===== src/rtl/crc_chk_pkg.sv =====
// crc_chk_pkg
//   Shared constants and types for the CRC-16/XMODEM frame checker and the
//   reusable byte-wise CRC update function.
//   No ports (package).
package crc_chk_pkg;

    localparam logic [15:0] CRC_POLY      = 16'h1021;
    localparam logic [15:0] CRC_INIT      = 16'h0000;
    localparam int          PAYLOAD_BYTES = 14;
    localparam int          BLOCK_W       = 128;
    localparam int          CRC_W         = 16;
    localparam int          PAYLOAD_W     = BLOCK_W - CRC_W;
    localparam int          BYTE_IDX_W    = 4;
    localparam logic [BYTE_IDX_W-1:0] LAST_BYTE_IDX = BYTE_IDX_W'(PAYLOAD_BYTES - 1);
    localparam logic [CRC_W-1:0]      ERR_COUNT_MAX = '1;

    typedef enum logic [1:0] {
        IDLE = 2'd0,
        CALC = 2'd1,
        DONE = 2'd2
    } chk_state_e;

endpackage


===== src/rtl/crc_frame_checker_crc16_byte_update.sv =====
// crc16_byte_update
//   Combinational next-CRC for CRC-16 (poly 0x1021), MSB-first, no
//   reflection. Processes one byte in eight unrolled bit steps. Shared with
//   the transmit-side CRC generator.
// Ports:
//   crc_in  [15:0]  current CRC
//   data    [7:0]   byte to fold in (bit 7 first)
//   crc_out [15:0]  CRC after the byte
module crc16_byte_update
    import crc_chk_pkg::*;
(
    input  logic [CRC_W-1:0] crc_in,
    input  logic [7:0]       data,
    output logic [CRC_W-1:0] crc_out
);

    logic [CRC_W-1:0] crc_work;

    always_comb begin
        // Pre-XOR the whole byte into the top; each step then only looks at the MSB.
        crc_work = crc_in ^ {data, 8'h00};
        for (int i = 0; i < 8; i++) begin
            if (crc_work[CRC_W-1]) begin
                crc_work = {crc_work[CRC_W-2:0], 1'b0} ^ CRC_POLY;
            end else begin
                crc_work = {crc_work[CRC_W-2:0], 1'b0};
            end
        end
    end

    assign crc_out = crc_work;

endmodule


===== config.mk =====
export PLATFORM = asap7
export DESIGN_NAME = crc16_byte_update
export DESIGN_NICKNAME = d
export VERILOG_FILES = /design/src/rtl/crc_chk_pkg.sv /design/src/rtl/crc_frame_checker_crc16_byte_update.sv
export SDC_FILE = /design/constraint.sdc
export NUM_CORES = 1
export LEC_CHECK = 0
export BUFFER_PORTS_ARGS = -buffer_cell BUFx2_ASAP7_75t_R
export CAP_MARGIN = 25
export CORE_AREA = 1 1 5.1 5.3
export CORNER = BC
export DETAILED_ROUTE_END_ITERATION = 12
export DIE_AREA = 0 0 6.1 6.3
export SETUP_SLACK_MARGIN = 5.0
export SYNTH_ARGS = -nofsm -noshare
export SYNTH_HDL_FRONTEND = slang
export SYNTH_SLANG_ARGS = --single-unit

===== constraint.sdc =====
# times in ps, capacitances in fF
create_clock -name vclk -period 260
set_clock_uncertainty 20 [all_clocks]
set_input_delay 39 -clock vclk [all_inputs]
set_output_delay 39 -clock vclk [all_outputs]
set_load 0.5 [all_outputs]

==> metrics list, run 1 <==
- Die width: 6.10 um
- Transition time at the pin with the least slew margin: between 20 and 30 ps
* Number of cells on the worst hold path: 3
* Number of sequential cells in the layout: 0
* Status: completed
* Simple-gate area share of the yosys netlist: 0%
* Initial core utilization: 24.3%
- The internal power of the cells totals 0.0563 mW.
* Vias in the first global route: 430
* Clock network power share: 0%
- Headroom to the max-slew limit came out at 90.9%.
- Cell Pwr Density: 10400 nW/um2
- Initial DRT Pass Iterations: 1
- In this run the worst path has a maximum fanout of 3.
* Total of buffers placed on input and output ports: 40
- Total die area: 38.4 um2
- Number of warnings printed during yosys synthesis: 1
- Total DRC errors in the routed layout: 0
- Non-filler instance count after layout: 95
- Summed over all nets, the switching power comes to 0.0248 mW.
* Number of top-level pins: 40
- For this design, the CTS-stage hold fixing added 0 buffers.
- Data arrives at the worst endpoint at about 140 ps.
- Combinational cells account for 100.0% of the total power.
* Hold path endpoint: crc_out[13]
- Sw Ratio: 30.6%
- The net count of the finished layout is 91.
* Standard cell core area: 16.4 um2
* Resized Gates After CTS: 0
- Share of the cycle needed by the critical path after routing: 77.8%
- The worst setup path is captured at a primary output.
- Final Max Tran Viols: 0
* WL per Instance: 1.05 um
- Number of different library cells in the post-synthesis netlist: 4
* Register area: 0 um2
- Summed over all nets, wire length on M4 after detailed routing comes to between 15 and 20 um.
- Once detail routing completed, the nets flagged for antenna violations numbered 0.
- 0 antenna diodes ended up in the layout.
- The total overflow left after global routing is 0.
- Routability-driven placement finished with a final weighted congestion of around 0.46.
- The synthesized netlist devotes 0% of its cell area to compound gates.
* DRT iter0 DRCs: 0
* Leakage power summed over all cells: 5.44 nW
- Launching element type of the critical path: input pin
* Post-synthesis share of cell area spent on full adders, half adders and majority gates: 0%
* Post-synthesis cell count: 25
- Syn Area/Cell: 0.159 um2
* Half-perimeter wire length of the detailed placement result: between 100 and 150 um
* Portion of the post-synthesis area used by sequential elements: 0%
- From synthesis to final layout, the design area changed by 95.3%.
* Overall via count from detail_route: 379
- In this run the cell area of the synthesized design comes to 3.98 um2.
- Required arrival time at the worst endpoint: 201 ps
- For this block, wires on M2 add up to 20 um.
- After floorplanning, the core was divided into 15 placement rows.
- The routed design has roughly 100 um of wire.
- Sequential group share of total power: 0%
* Die outline height: 6.30 um
* Total negative slack: 0 ps
- Minimum period implied by the final worst setup slack: 202 ps
- Setup repair after global routing left no endpoint under its margin.
* Final setup violation count: 0
- Summed over all nets, wire length on M3 after detailed routing comes to 37 um.
* Post-DR vias/cell: 3.99
- The number of setup buffers added after CTS is 0.
- Counting the fill cells in the layout gives 108.
- Mapped Nets: 49
- The critical path in this run is classified as in -> out.
* Layout clock buffer count: 0
* Number of placed instances with taps included: 95
- Path category of the worst min-delay check: in -> out
- Entering global routing, the biggest net connects 4 pins.
- Overall track demand over capacity in global routing: 3.04%
* Origin of the worst min-delay path: crc_in[5]
- The synthesized netlist devotes 98.9% of its cell area to XOR and XNOR gates.
- Final count of hold timing violations: 0
* Proportion of layout cells with a drive suffix above 1: 89.2%
- The tool flagged a number of max-cap violations equal to 0.
- Based on the critical path, the design can be clocked at up to 4.94 GHz.
- Wire length of the first global-routing pass: about 150 um
- By area, the combinational part of the netlist is dominated by XOR/XNOR gates.
- Worst VDD drop: 2.00 mV
[cells in the final DEF (no fill, tap or decap), drive strengths merged]
cell	instances
BUF	40
XNOR2	17
XOR2	7
INV	1
[critical path, cell delays in order]
cell and delay (ps):
BUFx2_ASAP7_75t_R 11, XNOR2x2_ASAP7_75t_R 29, XNOR2x2_ASAP7_75t_R 26, XNOR2x2_ASAP7_75t_R 25, BUFx2_ASAP7_75t_R 13
[Yosys cell counts (all sizes together)]
cell / count / area (um2)
XNOR2: 17 / 2.81
INV: 1 / 0.0437
XOR2: 7 / 1.12
[area by class of cell]
class / count / area, um2 / share of cell area (%)
Tap cell: 30 / 0.875 / 11.3
Inverter: 1 / 0.0437 / 0.563
Timing Repair Buffer: 40 / 2.92 / 37.5
Multi-Input combinational cell: 24 / 3.94 / 50.7
[cell families after synthesis]
logic type	Yosys count
xor gates and xnor gates	24
buffers and inverters	1
[metrics by stage]
step	cell area [um2]	worst slack [ps]	hold WS (ps)	util, %	total power [mW]
5_1_grt	7.77	55.2	95.7	47.4	0.0845
3_3_place_gp	7.77	58.2	95.4	47.4	0.0819
6_report	7.77	57.7	95.3	47.4	0.0810
4_1_cts	7.77	57.4	95.4	47.4	0.0824
2_1_floorplan	3.98	85.2	71.9	-	0.0465
3_5_place_dp	7.77	57.5	95.4	47.4	0.0823
[layer usage]
layer	vias to the layer above	global-route usage [%]	share of wire, %
M1	144	-	-
M2	164	4.41	20
M3	42	5.70	37
M4	29	1.03	19
M5	0	3.92	23
M6	0	0	0
M7	-	0	0
[how the worst max path moves through the flow]
stage,to,start,depth (start not counted)
6_report,crc_out[15],data[7],5
5_1_grt,crc_out[15],data[7],5
4_1_cts,crc_out[15],data[7],5
3_5_place_dp,crc_out[15],crc_in[15],5
3_3_place_gp,crc_out[8],data[7],5
2_1_floorplan,crc_out[15],data[7],3
[power by group through the flow]
stage          registers, mW  logic, mW  clock network [mW]
5_1_grt                    0     0.0845                   0
2_1_floorplan              0     0.0465                   0
3_5_place_dp               0     0.0823                   0
6_report                   0     0.0810                   0
4_1_cts                    0     0.0824                   0
3_3_place_gp               0     0.0819                   0
Note: power is estimated with default switching activity, not from simulation.
==> run 2: changes to the inputs <==
Clock period 260 ps to 200 ps, I/O delays scaled along.
==> run 2 against run 1 <==
Non-clock buffer count unchanged. Die area unchanged. Combinational power increased by 31%. Final area unchanged. Critical path depth unchanged. Total power increased by 30%. Global-route usage unchanged. Via count increased by 1.3%. Cell count unchanged. Critical path type unchanged. Largest power group unchanged.
==> metrics list, run 2 (synthesis results as in run 1) <==
- The worst hold slack after final layout is 77.3 ps (-18.0 ps).
* Number of top-level pins: 40 (unchanged)
- M2 Routed Length: 20 um (unchanged)
- The post-layout net count was 91 (unchanged).
- Hold Buf Count CTS: 0 (unchanged)
- The non-filler instance count after layout is 95 (unchanged).
* Unrepaired setup endpoints after global routing: no
- The leftover overflow at the end of global routing came to 0 (unchanged).
- # Post-CTS Setup Buffers: 0 (unchanged)
- For hold timing, the worst endpoint is crc_out[13].
- Overall track demand over capacity in global routing: 3.04% (unchanged)
- Initial core utilization: 24.3% (unchanged)
* Standard cell core area: 16.4 um2 (unchanged)
- Final Max Tran Viols: 0 (unchanged)
- The final core utilization is 47.4% (unchanged).
- The accumulated negative setup slack was 0 ps (unchanged).
- Die width: 6.10 um (unchanged)
* Path category of the worst min-delay check: in -> out
* Most common cell after layout, fill and taps aside: BUFx2_ASAP7_75t_R
* Critical Path Sink Type: primary output
* Setup CP Type: in -> out
- The slew at the pin with the worst max-slew slack was 29.6 ps (+0.428 ps).
- The row count came to 15 (unchanged).
- The detailed-route DRC error count came to 0 (unchanged).
* Maximum number of pins on one net before global-route repair: 4 (unchanged)
* Antenna Violating Nets Remaining: 0 (unchanged)
* Number of cells on the worst hold path: 3 (unchanged)
- Number of sequential cells in the layout: 0 (unchanged)
- M4 Routed Length: 20 um (+5.3%)
- Share of the cycle needed by the critical path after routing: 92.0%
- The peak supply drop came to 2.48 mV (+24%).
- Post-DR vias/cell: 4.04 (+1.3%)
- Resized Gates After CTS: 0 (unchanged)
- Number of max-cap violations: 0 (unchanged)
* Final setup violation count: 0 (unchanged)
- Total of buffers placed on input and output ports: 40 (unchanged)
- The worst hold path begins at crc_in[5].
- The data required time of the worst path came to 150 ps (-51 ps).
- Area growth syn-to-layout: 95.3% (unchanged)
- Worst slew slack as a fraction of its limit: 90.7% (-0.13 points)
* DRT iter0 DRCs: 0 (unchanged)
* WL per Instance: 1.08 um (+3.0%)
* Die outline height: 6.30 um (unchanged)
* Antenna fix cells: 0 (unchanged)
- CP max FO: 3 (unchanged)
- Leakage power summed over all cells: 5.44 nW (unchanged)
* Register area: 0 um2 (unchanged)
* Vias in the first global route: 406 (-5.6%)
* Maximum achievable frequency: roughly 5.4 GHz
- The ratio of cells with drive above 1 in the final layout was 89.2% (unchanged).
* Minimum period implied by the final worst setup slack: 184 ps
- Status: completed
* Cell Pwr Density: 13600 nW/um2 (+30%)
- Layout clock buffer count: 0 (unchanged)
- Total of fill cells in the finished design: 104 (-3.7%)
- Final count of hold timing violations: 0 (unchanged)
* Half-perimeter wire length of the detailed placement result: 102 um (-0.29%)
- Final weighted congestion in routability-driven placement: 0.457 (unchanged)
- Number of placed instances with taps included: 95 (unchanged)
- The overall via count from detail_route was 384 (+1.3%).
- Wire length of the first global-routing pass: 153 um (unchanged)
- The signal arrival time at the worst endpoint was 134 ps (-9 ps).
- The total iterations of the first detailed-routing run was 1 (unchanged).
- The area enclosed by the die boundary came to 38.4 um2 (unchanged).
* Most frequent cells in the layout: 40 x BUFx2_ASAP7_75t_R, 11 x XNOR2x2_ASAP7_75t_R, 7 x XOR2x2_ASAP7_75t_R
- The worst setup path is launched from an input pin.
* M3 layer wire length in the routed design: 41 um (+11%)
* WL final: 103 um (+3.0%)
- Area of the multi-input gates: 3.94 um2 (unchanged)
-- run 2: metal layers --
metal / part of all wire [%] / global-route usage, %
M7: 0 / 0
M6: 0 / 0
M5: 19 / 3.37
M4: 19 / 1.03
M3: 40 / 5.78
M2: 19 / 4.82
-- run 2: area by class of cell --
type	count	share of cell area [%]
tap	30	11.3
inverter	1	0.563
multi-input combinational	24	50.7
timing repair buffer	40	37.5
-- run 2: worst max-delay path, stage by stage --
cell and delay [ps]:
BUFx2_ASAP7_75t_R 11, XNOR2x2_ASAP7_75t_R 29, XNOR2x2_ASAP7_75t_R 25, XNOR2x2_ASAP7_75t_R 25
BUFx2_ASAP7_75t_R 13
-- run 2: how the worst max path moves through the flow --
stage,startpoint,endpoint,slack [ps],depth (start not counted)
floorplan,data[7],crc_out[15],43,3
global route,crc_in[13],crc_out[13],14,5
CTS,crc_in[15],crc_out[15],16,5
finish,data[7],crc_out[15],16,5
global placement,data[7],crc_out[8],16,5
detailed placement,crc_in[15],crc_out[8],16,5
-- run 2: stage by stage --
stage / area [um2] / total power [mW] / setup slack (ps)
after detailed placement: 7.77 / 0.107 / 15.7
final: 7.77 / 0.106 / 16.0
after floorplan: 3.98 / 0.0605 / 43.2
after global placement: 7.77 / 0.106 / 16.2
after global routing: 7.77 / 0.110 / 13.7
after CTS: 7.77 / 0.107 / 15.5
-- run 2: report_power, final --
part	leakage [nW]	switching (mW)	internal, mW
logic	5.44	0.0324	0.0732
clock network	0	0	0
registers	0	0	0
